<file path="config.mk">
export PLATFORM = asap7
export DESIGN_NAME = fifo_dc_burst_wr_flat
export DESIGN_NICKNAME = d
export VERILOG_FILES = /design/src/rtl/fifo_dc_burst_wr_if.sv /design/src/rtl/fifo_dc_burst_wr.sv /design/src/flat_wrapper.sv
export SDC_FILE = /design/constraint.sdc
export NUM_CORES = 1
export LEC_CHECK = 0
export BUFFER_PORTS_ARGS = -buffer_cell BUFx2_ASAP7_75t_R
export CELL_PAD_IN_SITES_DETAIL_PLACEMENT = 1
export CELL_PAD_IN_SITES_GLOBAL_PLACEMENT = 1
export CORE_MARGIN = 2
export CORE_UTILIZATION = 35
export CORNER = BC
export DETAILED_ROUTE_END_ITERATION = 8
export PLACE_DENSITY = 0.83
export SYNTH_ARGS = -nofsm -noshare
export SYNTH_HDL_FRONTEND = slang
export SYNTH_SLANG_ARGS = --single-unit
</file>
<file path="constraint.sdc">
# times in ps, capacitances in fF
create_clock -name wr_clk_i -period 190 [get_ports wr_clk_i]
set_input_delay 57 -clock wr_clk_i [delete_from_list [all_inputs] [get_ports wr_clk_i]]
set_output_delay 57 -clock wr_clk_i [all_outputs]
set_load 3 [all_outputs]
</file>
<file path="src/rtl/fifo_dc_burst_wr_if.sv">
// ----------------------------------------------------------------------------
// fifo_dc_burst_wr_if
// Groups the burst request, source stream and FIFO write-port signals of the
// write-side burst admission controller.
//   slave  : the controller's view (takes requests, beats and FIFO status,
//            drives grant, ready, FIFO write port and error flag)
//   master : the surrounding system's view (opposite directions)
// Signals:
//   burst_req_i/burst_len_i     burst request level and length in beats
//   burst_gnt_o/burst_busy_o    one-cycle grant pulse, not-idle indication
//   in_data_i/in_valid_i/in_last_i/in_ready_o   valid/ready source stream
//   fifo_wr_en_o/fifo_wr_data_o registered FIFO write port
//   fifo_wr_full_i/fifo_wr_free_i FIFO write-domain status
//   err_o                       sticky protocol error
// ----------------------------------------------------------------------------
interface fifo_dc_burst_wr_if #(
    parameter int WIDTH   = 32,
    parameter int DEPTH   = 64,
    parameter int MAX_LEN = 16
);
    localparam int LENW  = $clog2(MAX_LEN) + 1;
    localparam int FREEW = $clog2(DEPTH) + 1;

    logic             burst_req_i;
    logic [LENW-1:0]  burst_len_i;
    logic             burst_gnt_o;
    logic             burst_busy_o;
    logic [WIDTH-1:0] in_data_i;
    logic             in_valid_i;
    logic             in_last_i;
    logic             in_ready_o;
    logic             fifo_wr_en_o;
    logic [WIDTH-1:0] fifo_wr_data_o;
    logic             fifo_wr_full_i;
    logic [FREEW-1:0] fifo_wr_free_i;
    logic             err_o;

    modport slave (
        input  burst_req_i, burst_len_i, in_data_i, in_valid_i, in_last_i,
               fifo_wr_full_i, fifo_wr_free_i,
        output burst_gnt_o, burst_busy_o, in_ready_o, fifo_wr_en_o,
               fifo_wr_data_o, err_o
    );

    modport master (
        output burst_req_i, burst_len_i, in_data_i, in_valid_i, in_last_i,
               fifo_wr_full_i, fifo_wr_free_i,
        input  burst_gnt_o, burst_busy_o, in_ready_o, fifo_wr_en_o,
               fifo_wr_data_o, err_o
    );
endinterface

</file>
<file path="src/rtl/fifo_dc_burst_wr.sv">
// ----------------------------------------------------------------------------
// fifo_dc_burst_wr
// Write-side burst admission controller for the dual-clock FIFO. A burst is
// granted only when the FIFO's write-domain free count can hold all of it, so
// a granted burst never stalls on a full FIFO. Beats from a valid/ready source
// are then forwarded to the FIFO write port through a registered stage.
// Ports:
//   wr_clk_i    write-domain clock
//   wr_rst_n_i  asynchronous active-low reset (release expected to be
//               synchronised to wr_clk_i upstream)
//   bus         fifo_dc_burst_wr_if.slave: request, source stream, FIFO port
// ----------------------------------------------------------------------------
module fifo_dc_burst_wr #(
    parameter int WIDTH   = 32,
    parameter int DEPTH   = 64,
    parameter int MAX_LEN = 16
) (
    input  logic             wr_clk_i,
    input  logic             wr_rst_n_i,
    fifo_dc_burst_wr_if.slave bus
);
    localparam int LENW  = $clog2(MAX_LEN) + 1;
    localparam int FREEW = $clog2(DEPTH) + 1;

    typedef enum logic [1:0] {
        IDLE  = 2'd0,
        BURST = 2'd1,
        WAIT  = 2'd2
    } state_t;

    state_t           r_state;
    logic [LENW-1:0]  r_count;
    logic             r_gnt;
    logic             r_wrEn;
    logic [WIDTH-1:0] r_wrData;
    logic             r_err;

    logic             w_lenLegal;
    logic [FREEW-1:0] w_lenExt;
    logic             w_fits;
    logic             w_ready;
    logic             w_accept;
    logic             w_lastBeat;

    assign w_lenLegal = (bus.burst_len_i != '0) &&
                        (bus.burst_len_i <= LENW'(MAX_LEN));
    // Both operands are unsigned and FREEW bits wide; LENW never exceeds FREEW.
    assign w_lenExt   = FREEW'(bus.burst_len_i);
    assign w_fits     = (w_lenExt <= bus.fifo_wr_free_i);

    // Ready depends only on state and the full flag, never on in_valid_i.
    assign w_ready    = (r_state == BURST) && !bus.fifo_wr_full_i;
    assign w_accept   = w_ready && bus.in_valid_i;
    assign w_lastBeat = (r_count == LENW'(1));

    // Single FSM: admission in IDLE, beat forwarding in BURST, one settling
    // cycle in WAIT so the final write has reached the FIFO pointer before
    // the free count is evaluated again.
    always_ff @(posedge wr_clk_i or negedge wr_rst_n_i) begin
        if (!wr_rst_n_i) begin
            r_state  <= IDLE;
            r_count  <= '0;
            r_gnt    <= 1'b0;
            r_wrEn   <= 1'b0;
            r_wrData <= '0;
            r_err    <= 1'b0;
        end else begin
            r_gnt  <= 1'b0;
            r_wrEn <= 1'b0;
            case (r_state)
                IDLE: begin
                    if (bus.burst_req_i) begin
                        if (!w_lenLegal) begin
                            r_err <= 1'b1;
                        end else if (w_fits) begin
                            r_gnt   <= 1'b1;
                            r_count <= bus.burst_len_i;
                            r_state <= BURST;
                        end
                    end
                end
                BURST: begin
                    // The reservation makes full impossible here; seeing it
                    // means the free count or the FIFO is misbehaving.
                    if (bus.fifo_wr_full_i) begin
                        r_err <= 1'b1;
                    end
                    if (w_accept) begin
                        r_wrEn   <= 1'b1;
                        r_wrData <= bus.in_data_i;
                        r_count  <= r_count - LENW'(1);
                        // in_last_i is only cross-checked; the count ends the burst.
                        if (bus.in_last_i != w_lastBeat) begin
                            r_err <= 1'b1;
                        end
                        if (w_lastBeat) begin
                            r_state <= WAIT;
                        end
                    end
                end
                WAIT: begin
                    r_state <= IDLE;
                end
                default: begin
                    r_state <= IDLE;
                end
            endcase
        end
    end

    assign bus.burst_gnt_o    = r_gnt;
    assign bus.burst_busy_o   = (r_state != IDLE);
    assign bus.in_ready_o     = w_ready;
    assign bus.fifo_wr_en_o   = r_wrEn;
    assign bus.fifo_wr_data_o = r_wrData;
    assign bus.err_o          = r_err;
endmodule

</file>
<file path="src/flat_wrapper.sv">
// flat-port wrapper written by rule: the top's interface ports become plain ports
module fifo_dc_burst_wr_flat 
#(
    parameter int WIDTH   = 32,
    parameter int DEPTH   = 64,
    parameter int MAX_LEN = 16
)
  (wr_clk_i, wr_rst_n_i, bus_burst_req_i, bus_burst_len_i, bus_in_data_i, bus_in_valid_i, bus_in_last_i, bus_fifo_wr_full_i, bus_fifo_wr_free_i, bus_burst_gnt_o, bus_burst_busy_o, bus_in_ready_o, bus_fifo_wr_en_o, bus_fifo_wr_data_o, bus_err_o);
  fifo_dc_burst_wr_if #(.WIDTH(WIDTH), .DEPTH(DEPTH), .MAX_LEN(MAX_LEN)) bus_i ();
  input  logic wr_clk_i;
  input  logic wr_rst_n_i;
  input wire logic [$bits(bus_i.burst_req_i)-1:0] bus_burst_req_i;
  input wire logic [$bits(bus_i.burst_len_i)-1:0] bus_burst_len_i;
  input wire logic [$bits(bus_i.in_data_i)-1:0] bus_in_data_i;
  input wire logic [$bits(bus_i.in_valid_i)-1:0] bus_in_valid_i;
  input wire logic [$bits(bus_i.in_last_i)-1:0] bus_in_last_i;
  input wire logic [$bits(bus_i.fifo_wr_full_i)-1:0] bus_fifo_wr_full_i;
  input wire logic [$bits(bus_i.fifo_wr_free_i)-1:0] bus_fifo_wr_free_i;
  output wire logic [$bits(bus_i.burst_gnt_o)-1:0] bus_burst_gnt_o;
  output wire logic [$bits(bus_i.burst_busy_o)-1:0] bus_burst_busy_o;
  output wire logic [$bits(bus_i.in_ready_o)-1:0] bus_in_ready_o;
  output wire logic [$bits(bus_i.fifo_wr_en_o)-1:0] bus_fifo_wr_en_o;
  output wire logic [$bits(bus_i.fifo_wr_data_o)-1:0] bus_fifo_wr_data_o;
  output wire logic [$bits(bus_i.err_o)-1:0] bus_err_o;
  assign bus_i.burst_req_i = bus_burst_req_i;
  assign bus_i.burst_len_i = bus_burst_len_i;
  assign bus_i.in_data_i = bus_in_data_i;
  assign bus_i.in_valid_i = bus_in_valid_i;
  assign bus_i.in_last_i = bus_in_last_i;
  assign bus_i.fifo_wr_full_i = bus_fifo_wr_full_i;
  assign bus_i.fifo_wr_free_i = bus_fifo_wr_free_i;
  assign bus_burst_gnt_o = bus_i.burst_gnt_o;
  assign bus_burst_busy_o = bus_i.burst_busy_o;
  assign bus_in_ready_o = bus_i.in_ready_o;
  assign bus_fifo_wr_en_o = bus_i.fifo_wr_en_o;
  assign bus_fifo_wr_data_o = bus_i.fifo_wr_data_o;
  assign bus_err_o = bus_i.err_o;
  fifo_dc_burst_wr #(.WIDTH(WIDTH), .DEPTH(DEPTH), .MAX_LEN(MAX_LEN)) u_core (.wr_clk_i(wr_clk_i), .wr_rst_n_i(wr_rst_n_i), .bus(bus_i));
endmodule
</file>
==> results_tabular.tex, run 1 <==
\begin{tabular}{lr}
\hline
Metric & Value \\
\hline
\multicolumn{2}{l}{\textbf{Power and ir drop}} \\
Switching Fraction & 36.5\% \\
Combinational share of power & 53.2\% \\
Part of the power in registers & 34.2\% \\
Power density over cell area & 38700 nW/µm² \\
Peak supply drop & 6.86 mV \\
Static leakage power & 0.0216 µW \\
Clock power share & 12.6\% \\
Cell internal power dissipation & 1070 µW \\
Net switching power & 616 µW \\
Post-route total power & 1690 µW \\
\multicolumn{2}{l}{\textbf{STA}} \\
Aggregate negative setup slack & -21.9 ps \\
Final Hold Slack & 19.9 ps \\
RSZ-0062 raised after global routing & true \\
Setup clock skew after layout & 3.37 ps \\
Max-slew headroom at the worst pin & 77.2\% \\
Endpoints failing hold & 0 \\
Time the final worst path needs with I/O delays and setup & 201 ps \\
Least setup slack across all paths after layout & -11.1 ps \\
\# setup viols final & 2 \\
FMAX & 4.97 GHz \\
Fin crit share & 106\% \\
Worst slew pin tran & 73.1 ps \\
Max-slew violation count & 0 \\
\multicolumn{2}{l}{\textbf{Setup path}} \\
Kind of critical path & reg2out \\
Required time of the worst setup path & 133 ps \\
Cell Chain, Critical Path & BUFx3 -> AND2x4 -> INVx3 -> BUFx6f \\
Delay contributed by the slowest stage of the critical path & 52 ps \\
Capturing element type of the critical path & primary output \\
Critical path's top delay family & flip-flops \\
Buffer and inverter count on the worst path & 3 \\
Cell type of the slowest stage on the worst timing path & DFFASRHQNx1 \\
CP startpoint kind & flip-flop \\
Maximum fanout along the worst path & 2 \\
Data arrival time of the critical path & 144 ps \\
\multicolumn{2}{l}{\textbf{Routing}} \\
Wire length per cell after detailed routing & 1.85 µm \\
Post-detailed-route via-to-cell ratio & 5.46 \\
Detailed Route Iter0 Violations & 33 \\
DRC violation count after routing & 0 \\
Total number of vias & 2381 \\
Residual antenna-violating net count after detailed routing & 0 \\
Number of iterations in the first detailed-routing pass & 2 \\
Total length of routed wires & 808 µm \\
\multicolumn{2}{l}{\textbf{Floorplanning}} \\
Area of the placeable core & 82.3 µm² \\
Die extent in y & 13.3 µm \\
Total die area & 177 µm² \\
Boundary Pins & 87 \\
Width of the die & 13.3 µm \\
Count of standard-cell rows & 33 \\
Initial core utilization & 36.9\% \\
\multicolumn{2}{l}{\textbf{Synthesis}} \\
Total standard cell area after synthesis & 30.4 µm² \\
Avg Inst Size Synth & 0.140 µm² \\
Area fraction of the dominant cell type after synthesis & 52.4\% \\
Sequential-to-total area share from yosys stat & 52.4\% \\
Cell variety after synth & 28 \\
Cell with the most instances after synthesis & INVx1 \\
Library cell occupying the most area in the post-synthesis netlist & DFFASRHQNx1 \\
Main combinational cell family by area after synthesis & compound AO/OA/AOI/OAI gates \\
Synthesized-area fraction occupied by and/or/nand/nor cells & 14.8\% \\
Top area cells in the synthesized netlist & DFFASRHQNx1 (52\%), AO21x1 (12\%), AND2x2 (9.2\%) \\
Number of synthesis warnings & 1 \\
Commonest cells in the netlist & INVx1 (47), DFFASRHQNx1 (42), AO21x1 (40) \\
Parity-gate share of the synthesized area counting xor and xnor cells & 1.10\% \\
Count of state elements after synthesis & 42 \\
Share of the synthesized area in compound gates (AO/OA/AOI/OAI) & 22.6\% \\
Async set-reset flop share out of synthesis & 100\% \\
Number of instances in the synthesized netlist & 217 \\
Top flip-flop cell by instance count after synthesis & DFFASRHQNx1 \\
Synthesized-area fraction occupied by adder cells & 0\% \\
\multicolumn{2}{l}{\textbf{Clock network}} \\
Maximum number of buffers from clock root to sink & 2 \\
Clock slew seen by the registers of the worst setup and hold paths & 29 ps \\
CTS sink cnt & 42 \\
Number of buffers created by CTS & 5 \\
Insertion delay of the later-clocked pin in the worst-skew pair & 40 ps \\
Root Buffer & BUFx2 \\
H-tree levels & 2 \\
TritonCTS clock tree & done \\
\multicolumn{2}{l}{\textbf{Layout}} \\
Register area & 15.9 µm² \\
Ratio of cells with drive above 1 in the final layout & 45.9\% \\
Fill cell count & 648 \\
Area of combinational cells with multiple inputs & 11.8 µm² \\
Final instance count without filler cells & 436 \\
Area overhead of the layout relative to synthesis & 43.1\% \\
Diodes inserted & 0 \\
Number of nets in the layout & 419 \\
Final Util & 52.9\% \\
\multicolumn{2}{l}{\textbf{Outcome}} \\
Violations in the final reports & negative setup slack \\
Result of the run & finished, violations left \\
\multicolumn{2}{l}{\textbf{Global routing}} \\
Largest net degree at the start of global routing & 24 \\
Wire length of the first global-routing pass & 1300 µm \\
Leftover overflow at the end of global routing & 0 \\
Vias in the first global route & 2461 \\
Global-route total usage across every layer & 5.62\% \\
\multicolumn{2}{l}{\textbf{Placed design}} \\
DPL Wire Length & 671 µm \\
Count of input and output buffers & 86 \\
Routability Congestion & 0.525 \\
Cell count after placement & 420 \\
\multicolumn{2}{l}{\textbf{Hold path}} \\
Type of the most critical hold path & in2async \\
\multicolumn{2}{l}{\textbf{Flow run}} \\
Maxcap violations & 0 \\
\hline
\end{tabular}
per-layer routing:
layer	up-vias	track usage (%)	wire [µm]	share of wire [%]
M7	-	0	0	0
M6	0	0	0	0
M1	944	-	-	-
M4	42	2.57	70	8.7
M2	1264	11.7	319	39
M5	0	1.75	38	4.7
M3	131	11.4	379	47
state kept, by name (all words and copies together), names as in the netlist:
register / count
u_core.bus.fifo_wr_data_o: 32
u_core.r_count: 5
u_core.r_state: 2
u_core.bus.burst_gnt_o: 1
u_core.bus.err_o: 1
u_core.bus.fifo_wr_en_o: 1
cell type report:
type                            count  area share (%)
Clock buffer                        7            1.78
Clock inverter                      1           0.201
Inverter                           48            4.96
Multi-Input combinational cell    118            27.2
Sequential cell                    42            36.6
Tap cell                           66            4.43
Tie cell                           42            4.22
Timing Repair Buffer              112            20.7
layout by cell type, fill, tap and decap left out, drive strengths merged:
| cell | instances |
|---|---|
| AO21 | 41 |
| INV | 49 |
| TIEHI | 42 |
| AND5 | 1 |
| AOI21 | 5 |
| AO211 | 1 |
| OAI22 | 2 |
| AO22 | 2 |
| NOR2 | 3 |
| OR4 | 2 |
| OA21 | 6 |
| AND2 | 33 |
| AND3 | 5 |
| AO221 | 1 |
| BUF | 119 |
| OA211 | 1 |
| AO31 | 1 |
| AOI22 | 2 |
| XNOR2 | 2 |
| OA22 | 1 |
| NAND2 | 6 |
| DFFASRHQN | 42 |
| OAI21 | 3 |
through the flow:
| step | setup slack (ps) | area, µm² |
|---|---|---|
| floorplan | -5.25 | 32.2 |
| global placement | -9.76 | 41.6 |
| detailed placement | -13.9 | 41.6 |
| CTS | -10.0 | 43.2 |
| global route | -16.0 | 43.5 |
| finish | -11.1 | 43.5 |
power by group through the flow:
stage	Sequential, µW	Clock [µW]	Combinational (µW)
after CTS	577	216	895
final	577	212	896
after global routing	585	223	944
after floorplan	579	0	608
after detailed placement	588	0	859
after global placement	584	0	848
logic make-up (layout without fill, tap and decap cells):
group,Yosys count,count (layout)
AND/OR/NAND/NOR,50,50
XOR/XNOR,2,2
other,1,42
AO/OA/AOI/OAI,66,66
flip-flops,42,42
buffers and inverters,56,168
final timing paths:
check	start	end	slack (ps)	cells past startpoint
min in group wr_clk_i	bus_in_data_i[23]	u_core.bus.fifo_wr_data_o[23]$_DFFE_PN0P_	25	2
max in group asynchronous	wr_rst_n_i	u_core.bus.fifo_wr_data_o[18]$_DFFE_PN0P_	111	2
worst max register to register	u_core.r_state[0]$_DFFE_PN0P_	u_core.r_count[0]$_DFFE_PN0P_	3	6
worst min register to register	u_core.r_count[3]$_DFFE_PN0P_	u_core.r_count[3]$_DFFE_PN0P_	46	1
worst min-delay path	wr_rst_n_i	u_core.bus.fifo_wr_data_o[16]$_DFFE_PN0P_	20	1
worst max-delay path	u_core.r_state[0]$_DFFE_PN0P_	bus_burst_busy_o	-11	4
repair_timing:
| action | CTS | global route |
|---|---|---|
| pin swaps | 2 | 2 |
| endpoints found under the setup margin | 2 | 5 |
| setup buffers | 6 | 2 |
| resized for setup | 7 | 5 |
| hold buffers | 0 | 0 |
Power figures use the tool's default switching activity.
==> run 2, diff against run 1 <==
--- a/config.mk
+++ b/config.mk
@@ -6,11 +6,12 @@
 export NUM_CORES = 1
 export LEC_CHECK = 0
 export BUFFER_PORTS_ARGS = -buffer_cell BUFx2_ASAP7_75t_R
-export CELL_PAD_IN_SITES_DETAIL_PLACEMENT = 1
+export CELL_PAD_IN_SITES_DETAIL_PLACEMENT = 0
 export CELL_PAD_IN_SITES_GLOBAL_PLACEMENT = 1
 export CORE_MARGIN = 2
 export CORE_UTILIZATION = 35
 export CORNER = BC
+export CTS_CLUSTER_SIZE = 20
 export DETAILED_ROUTE_END_ITERATION = 8
 export PLACE_DENSITY = 0.83
 export SYNTH_ARGS = -nofsm -noshare
==> results_tabular.tex, run 2 (synthesis gave the netlist of run 1 again) <==
\begin{tabular}{lr}
\hline
Metric & Value \\
\hline
\multicolumn{2}{l}{\textbf{Floorplanning}} \\
Count of standard-cell rows & 33 (unchanged) \\
Total die area & 177 µm² (unchanged) \\
Area of the placeable core & 82.3 µm² (unchanged) \\
Initial core utilization & 36.9\% (unchanged) \\
Die extent in y & 13.3 µm (unchanged) \\
Width of the die & 13.3 µm (unchanged) \\
Boundary Pins & 87 (unchanged) \\
\multicolumn{2}{l}{\textbf{Layout}} \\
Flip-flop count of the largest register, all copies and words added & 32 (unchanged) \\
Final Util & 52.9\% (unchanged) \\
Fill cell count & 472 (-27\%) \\
Most common cell after layout, fill and taps aside & BUFx2 \\
Area overhead of the layout relative to synthesis & 43.1\% (unchanged) \\
Diodes inserted & 0 (unchanged) \\
Most frequent cells in the layout & BUFx2 (89), INVx1 (46), DFFASRHQNx1 (42), TIEHIx1 (42), AO21x1 (40) \\
Number of nets in the layout & 419 (unchanged) \\
Ratio of cells with drive above 1 in the final layout & 45.9\% (unchanged) \\
Final instance area & 43.5 µm² (unchanged) \\
\multicolumn{2}{l}{\textbf{Power and ir drop}} \\
Static leakage power & 0.0217 µW (+0.52\%) \\
Peak supply drop & 8.43 mV (+23\%) \\
Post-route total power & 1670 µW (-0.63\%) \\
Power density over cell area & 38500 nW/µm² (-0.63\%) \\
\multicolumn{2}{l}{\textbf{Setup path}} \\
Buffer and inverter count on the worst path & 2 (-1) \\
Critical Path Stages & 4 (unchanged) \\
Delay contributed by the slowest stage of the critical path & 51 ps (about the same) \\
Maximum fanout along the worst path & 3 (+1) \\
Cell type of the slowest stage on the worst timing path & DFFASRHQNx1 \\
Data arrival time of the critical path & 143 ps (about the same) \\
CP startpoint kind & flip-flop \\
Capturing element type of the critical path & primary output \\
Cell count of the worst reg-to-reg path & 6 (unchanged) \\
Kind of critical path & reg2out \\
Cell Chain, Critical Path & INVx2 -> NAND2x2 -> NOR2x1 -> BUFx3 \\
Required time of the worst setup path & 133 ps (about the same) \\
Critical path's top delay family & flip-flops \\
\multicolumn{2}{l}{\textbf{Clock network}} \\
TritonCTS clock tree & done \\
Root Buffer & BUFx2 \\
Clock slew seen by the registers of the worst setup and hold paths & 30 ps (about the same) \\
Insertion delay of the later-clocked pin in the worst-skew pair & 40 ps (about the same) \\
Number of hold buffers added after cts & 0 (unchanged) \\
CTS sink cnt & 42 (unchanged) \\
Maximum number of buffers from clock root to sink & 2 (unchanged) \\
H-tree levels & 2 (unchanged) \\
Number of buffers created by CTS & 5 (unchanged) \\
\multicolumn{2}{l}{\textbf{Routing}} \\
DRC violation count after routing & 0 (unchanged) \\
Post-detailed-route via-to-cell ratio & 5.42 (-0.71\%) \\
M3 wire length & 311 µm (-18\%) \\
Total length of routed wires & 746 µm (-7.7\%) \\
Wire length per cell after detailed routing & 1.71 µm (-7.7\%) \\
M2 wire length & 315 µm (-1.3\%) \\
Total number of vias & 2364 (-0.71\%) \\
Number of iterations in the first detailed-routing pass & 4 (+2) \\
Residual antenna-violating net count after detailed routing & 0 (unchanged) \\
M4 routed WL & 67 µm (-4.3\%) \\
Detailed Route Iter0 Violations & 57 (+73\%) \\
\multicolumn{2}{l}{\textbf{STA}} \\
FMAX & 5.00 GHz (+0.58\%) \\
Aggregate negative setup slack & -19.9 ps (+2.02 ps) \\
Max-slew violation count & 0 (unchanged) \\
\# setup viols final & 2 (unchanged) \\
Max-slew headroom at the worst pin & 76.6\% (-0.52 points) \\
Least setup slack across all paths after layout & -9.97 ps (+1.16 ps) \\
RSZ-0062 raised after global routing & true \\
Worst slew pin tran & 74.8 ps (+1.66 ps) \\
Endpoints failing hold & 0 (unchanged) \\
Time the final worst path needs with I/O delays and setup & 200 ps (-1.16 ps) \\
Setup clock skew after layout & 4.27 ps (+0.897 ps) \\
Fin crit share & 105\% (-0.61 points) \\
\multicolumn{2}{l}{\textbf{Hold path}} \\
Type of the most critical hold path & in2async \\
\multicolumn{2}{l}{\textbf{Placed design}} \\
DPL Wire Length & 604 µm (-9.9\%) \\
Count of input and output buffers & 86 (unchanged) \\
Routability Congestion & 0.525 (unchanged) \\
Cell Area, Placed & 41.6 µm² (unchanged) \\
\multicolumn{2}{l}{\textbf{Global routing}} \\
Largest net degree at the start of global routing & 24 (unchanged) \\
Leftover overflow at the end of global routing & 0 (unchanged) \\
Wire length of the first global-routing pass & 1170 µm (-10\%) \\
Global-route total usage across every layer & 5.08\% (-0.55 points) \\
Vias in the first global route & 2248 (-8.7\%) \\
\multicolumn{2}{l}{\textbf{Outcome}} \\
Violations in the final reports & negative setup slack \\
Result of the run & finished, violations left \\
\multicolumn{2}{l}{\textbf{Flow run}} \\
Maxcap violations & 0 (unchanged) \\
\hline
\end{tabular}
[run 2: cell types whose count changed in the layout (fill, tap and decap cells not counted)]
cell	delta
OR4x2	+1
OR4x1	-1
INVx2	-1
INVx1	+1
[run 2: worst paths after layout]
check / from / slack, ps / to
worst max register to register: u_core.r_state[0]$_DFFE_PN0P_ / 3 / u_core.r_count[0]$_DFFE_PN0P_
max in group asynchronous: wr_rst_n_i / 114 / u_core.bus.fifo_wr_data_o[26]$_DFFE_PN0P_
worst min register to register: u_core.r_count[3]$_DFFE_PN0P_ / 46 / u_core.r_count[3]$_DFFE_PN0P_
min in group wr_clk_i: bus_in_data_i[20] / 26 / u_core.bus.fifo_wr_data_o[20]$_DFFE_PN0P_
worst min-delay path: wr_rst_n_i / 19 / u_core.bus.fifo_wr_data_o[17]$_DFFE_PN0P_
worst max-delay path: u_core.r_state[0]$_DFFE_PN0P_ / -10 / bus_in_ready_o
[run 2: per-layer routing]
layer	vias to the layer above	part of all wire (%)	GRT usage, %
M7	-	0	0
M6	0	0	0
M5	0	6.8	2.29
M4	44	9.0	2.44
M3	127	42	9.01
M2	1250	42	11.3
M1	943	-	-
[run 2: report_power, final]
group | switching, µW | total [µW] | leakage, µW | internal (µW)
registers | 65.9 | 575 | 0.00481 | 509
clock network | 111 | 209 | 0.000663 | 98.6
logic | 430 | 890 | 0.0162 | 460
[run 2: timing repair]
action | 4_1_cts | 5_1_grt
gates resized for setup | 7 | 4
hold endpoints to repair | 0 | 0
pin swaps | 2 | 2
setup endpoints to repair | 2 | 5
setup buffers | 5 | 3
[run 2: layout make-up]
class | instances | area [µm²] | area share [%]
multi-input cells | 118 | 11.8 | 27.2
tie cells | 42 | 1.84 | 4.22
clock inverters | 1 | 0.0875 | 0.201
well taps | 66 | 1.92 | 4.43
repair buffers | 112 | 8.98 | 20.7
inverters | 48 | 2.14 | 4.93
clock buffers | 7 | 0.773 | 1.78
flip-flops and latches | 42 | 15.9 | 36.6
[run 2: metrics by stage]
stage / cells / setup WS (ps) / hold slack [ps]
floorplan: 258 / -5.25 / 40.1
global placement: 420 / -9.76 / 45.0
detailed placement: 420 / -12.1 / 45.5
CTS: 433 / -10.5 / 20.0
global route: 436 / -15.0 / 16.4
finish: 436 / -9.97 / 18.8
==> run 3, diff against run 2 <==
--- a/config.mk
+++ b/config.mk
@@ -9,11 +9,12 @@
 export CELL_PAD_IN_SITES_DETAIL_PLACEMENT = 0
 export CELL_PAD_IN_SITES_GLOBAL_PLACEMENT = 1
 export CORE_MARGIN = 2
-export CORE_UTILIZATION = 35
+export CORE_UTILIZATION = 39
 export CORNER = BC
 export CTS_CLUSTER_SIZE = 20
 export DETAILED_ROUTE_END_ITERATION = 8
-export PLACE_DENSITY = 0.83
+export PLACE_DENSITY = 0.87
+export SLEW_MARGIN = 20
 export SYNTH_ARGS = -nofsm -noshare
 export SYNTH_HDL_FRONTEND = slang
 export SYNTH_SLANG_ARGS = --single-unit
==> constraint.sdc (replaced) <==
# times in ps, capacitances in fF
create_clock -name wr_clk_i -period 220 [get_ports wr_clk_i]
set_input_delay 66 -clock wr_clk_i [delete_from_list [all_inputs] [get_ports wr_clk_i]]
set_output_delay 66 -clock wr_clk_i [all_outputs]
set_load 3 [all_outputs]
==> results_tabular.tex, run 3 (synthesis gave the netlist of run 1 again) <==
\begin{tabular}{lr}
\hline
Metric & Value \\
\hline
\multicolumn{2}{l}{\textbf{Routing}} \\
Detailed Route Iter0 Violations & 26 (-54\%) \\
Total number of vias & 2287 (-3.3\%) \\
Post-detailed-route via-to-cell ratio & 5.41 (-0.28\%) \\
Residual antenna-violating net count after detailed routing & 0 (unchanged) \\
DRC violation count after routing & 0 (unchanged) \\
Number of iterations in the first detailed-routing pass & 4 (unchanged) \\
Wire length per cell after detailed routing & 1.67 µm (-2.5\%) \\
Total length of routed wires & 706 µm (-5.4\%) \\
\multicolumn{2}{l}{\textbf{Setup path}} \\
Cell count of the worst reg-to-reg path & 6 (unchanged) \\
Maximum fanout along the worst path & 4 (+1) \\
Critical path destination & bus\_in\_ready\_o \\
Delay contributed by the slowest stage of the critical path & 57 ps (+5 ps) \\
FF-to-FF setup slack & 18 ps (+15 ps) \\
Critical register-to-register path endpoint & u\_core.bus.fifo\_wr\_data\_o[27]\$\_DFFE\_PN0P\_ \\
CP startpoint kind & flip-flop \\
Required time of the worst setup path & 154 ps (+21 ps) \\
Cell type of the slowest stage on the worst timing path & DFFASRHQNx1 \\
Capturing element type of the critical path & primary output \\
Worst flop-to-flop path startpoint & u\_core.r\_state[1]\$\_DFFE\_PN0P\_ \\
Cell Chain, Critical Path & NAND2x1 -> NOR2x1 -> BUFx2 \\
Kind of critical path & reg2out \\
Data arrival time of the critical path & 147 ps (+4 ps) \\
First element of the critical path & u\_core.r\_state[1]\$\_DFFE\_PN0P\_ \\
\multicolumn{2}{l}{\textbf{Layout}} \\
Most common cell after layout, fill and taps aside & BUFx2 \\
Final instance area & 41.8 µm² (-3.9\%) \\
Area overhead of the layout relative to synthesis & 37.6\% \\
Flip-flop count of the largest register, all copies and words added & 32 (unchanged) \\
Diodes inserted & 0 (unchanged) \\
Ratio of cells with drive above 1 in the final layout & 43.5\% (-2.5 points) \\
Most frequent cells in the layout & BUFx2 (91), INVx1 (46), DFFASRHQNx1 (42), TIEHIx1 (42), AO21x1 (40) \\
Number of nets in the layout & 409 (-2.4\%) \\
\multicolumn{2}{l}{\textbf{Power and ir drop}} \\
Static leakage power & 0.0198 µW (-8.7\%) \\
Peak supply drop & 6.44 mV (-24\%) \\
Power density over cell area & 32800 nW/µm² (-15\%) \\
\multicolumn{2}{l}{\textbf{Clock network}} \\
Insertion delay of the later-clocked pin in the worst-skew pair & 39 ps (-2 ps) \\
Maximum number of buffers from clock root to sink & 2 (unchanged) \\
Number of buffers created by CTS & 5 (unchanged) \\
Number of hold buffers added after cts & 0 (unchanged) \\
Root Buffer & BUFx2 \\
H-tree levels & 2 (unchanged) \\
TritonCTS clock tree & done \\
CTS sink cnt & 42 (unchanged) \\
Clock slew seen by the registers of the worst setup and hold paths & 27 ps (-2 ps) \\
\multicolumn{2}{l}{\textbf{STA}} \\
Worst slew pin tran & 137 ps (+62.2 ps) \\
Fin crit share & 96.8\% \\
Least setup slack across all paths after layout & 6.94 ps (+16.9 ps) \\
FMAX & 4.69 GHz \\
Time the final worst path needs with I/O delays and setup & 213 ps \\
Setup clock skew after layout & 3.30 ps (-0.965 ps) \\
Endpoints failing hold & 0 (unchanged) \\
Max-slew violation count & 0 (unchanged) \\
Max-slew headroom at the worst pin & 57.2\% (-19 points) \\
\# setup viols final & 0 (-2) \\
\multicolumn{2}{l}{\textbf{Floorplanning}} \\
Die extent in y & 12.8 µm (-3.7\%) \\
Area of the placeable core & 75.6 µm² (-8.1\%) \\
Boundary Pins & 87 (unchanged) \\
Initial core utilization & 40.2\% (+3.3 points) \\
Total die area & 165 µm² (-7.2\%) \\
Width of the die & 12.8 µm (-3.7\%) \\
Count of standard-cell rows & 32 (-3.0\%) \\
\multicolumn{2}{l}{\textbf{Placed design}} \\
DPL Wire Length & 573 µm (-5.2\%) \\
Setup WS pre-CTS & 6.50 ps (+18.6 ps) \\
Routability Congestion & 0.508 (-3.3\%) \\
Cell Area, Placed & 40.6 µm² (-2.2\%) \\
Count of input and output buffers & 86 (unchanged) \\
\multicolumn{2}{l}{\textbf{Outcome}} \\
Result of the run & complete, no violations \\
\multicolumn{2}{l}{\textbf{Flow run}} \\
Maxcap violations & 0 (unchanged) \\
\multicolumn{2}{l}{\textbf{Global routing}} \\
Leftover overflow at the end of global routing & 0 (unchanged) \\
Largest net degree at the start of global routing & 43 (+79\%) \\
Global-route total usage across every layer & 5.25\% (+0.17 points) \\
Wire length of the first global-routing pass & 1120 µm (-3.9\%) \\
Vias in the first global route & 2231 (-0.76\%) \\
\multicolumn{2}{l}{\textbf{Hold path}} \\
Type of the most critical hold path & in2reg \\
\hline
\end{tabular}
[run 3: repair_timing]
| item | CTS | global route |
|---|---|---|
| pin swaps | 0 | 2 |
| gates resized for setup | 0 | 1 |
| setup buffers | 3 | 3 |
| setup endpoints to repair | 1 | 1 |
| hold endpoints to repair | 0 | 0 |
[run 3: how the worst min path moves through the flow]
stage	to	slack (ps)	startpoint	cells past startpoint
6_report	u_core.bus.fifo_wr_data_o[23]$_DFFE_PN0P_	36	bus_in_data_i[23]	2
5_1_grt	u_core.bus.fifo_wr_data_o[23]$_DFFE_PN0P_	33	bus_in_data_i[23]	2
4_1_cts	u_core.bus.fifo_wr_data_o[23]$_DFFE_PN0P_	35	bus_in_data_i[23]	2
3_5_place_dp	u_core.r_count[3]$_DFFE_PN0P_	45	u_core.r_count[3]$_DFFE_PN0P_	1
3_3_place_gp	u_core.r_count[3]$_DFFE_PN0P_	45	u_core.r_count[3]$_DFFE_PN0P_	1
2_1_floorplan	u_core.r_count[3]$_DFFE_PN0P_	41	u_core.r_count[3]$_DFFE_PN0P_	1
[run 3: layout make-up]
type | count | area, µm²
Timing Repair Buffer | 102 | 7.73
Fill cell | 455 | 33.8
Inverter | 48 | 2.14
Tie cell | 42 | 1.84
Sequential cell | 42 | 15.9
Multi-Input combinational cell | 118 | 11.7
Clock buffer | 6 | 0.539
Tap cell | 64 | 1.87
Clock inverter | 1 | 0.0729
[run 3: stage by stage]
stage / power (µW) / instances / setup TNS [ps] / hold slack, ps / util (%)
after floorplan: 1030 / 258 / 0 / 41.2 / -
after detailed placement: 1230 / 410 / 0 / 45.0 / 53.8
after global routing: 1430 / 423 / -0.0427 / 33.2 / 55.3
after global placement: 1220 / 410 / 0 / 45.4 / 53.8
after CTS: 1370 / 420 / 0 / 34.9 / 54.9
final: 1370 / 423 / 0 / 36.3 / 55.3
[run 3: critical path, delay by kind of cell (launching register included)]
| kind | cells | cell delay, ps |
|---|---|---|
| buffers and inverters | 1 | 19 |
| AND/OR/NAND/NOR | 2 | 32 |
| flip-flops | 1 | 57 |
[run 3: report_power, final]
group | switching (µW) | internal (µW) | total [µW]
clock network | 91.0 | 53.9 | 145
registers | 56.5 | 440 | 497
logic | 360 | 370 | 729
total | 507 | 864 | 1370
[run 3: per-layer routing]
metal / track usage (%) / routed length, µm / part of all wire (%) / vias up
M7: 0 / 0 / 0 / -
M6: 0 / 0 / 0 / 0
M5: 2.40 / 48 / 6.8 / 0
M4: 2.01 / 69 / 9.8 / 41
M3: 9.71 / 299 / 42 / 142
M2: 11.7 / 287 / 41 / 1181
M1: - / - / - / 923
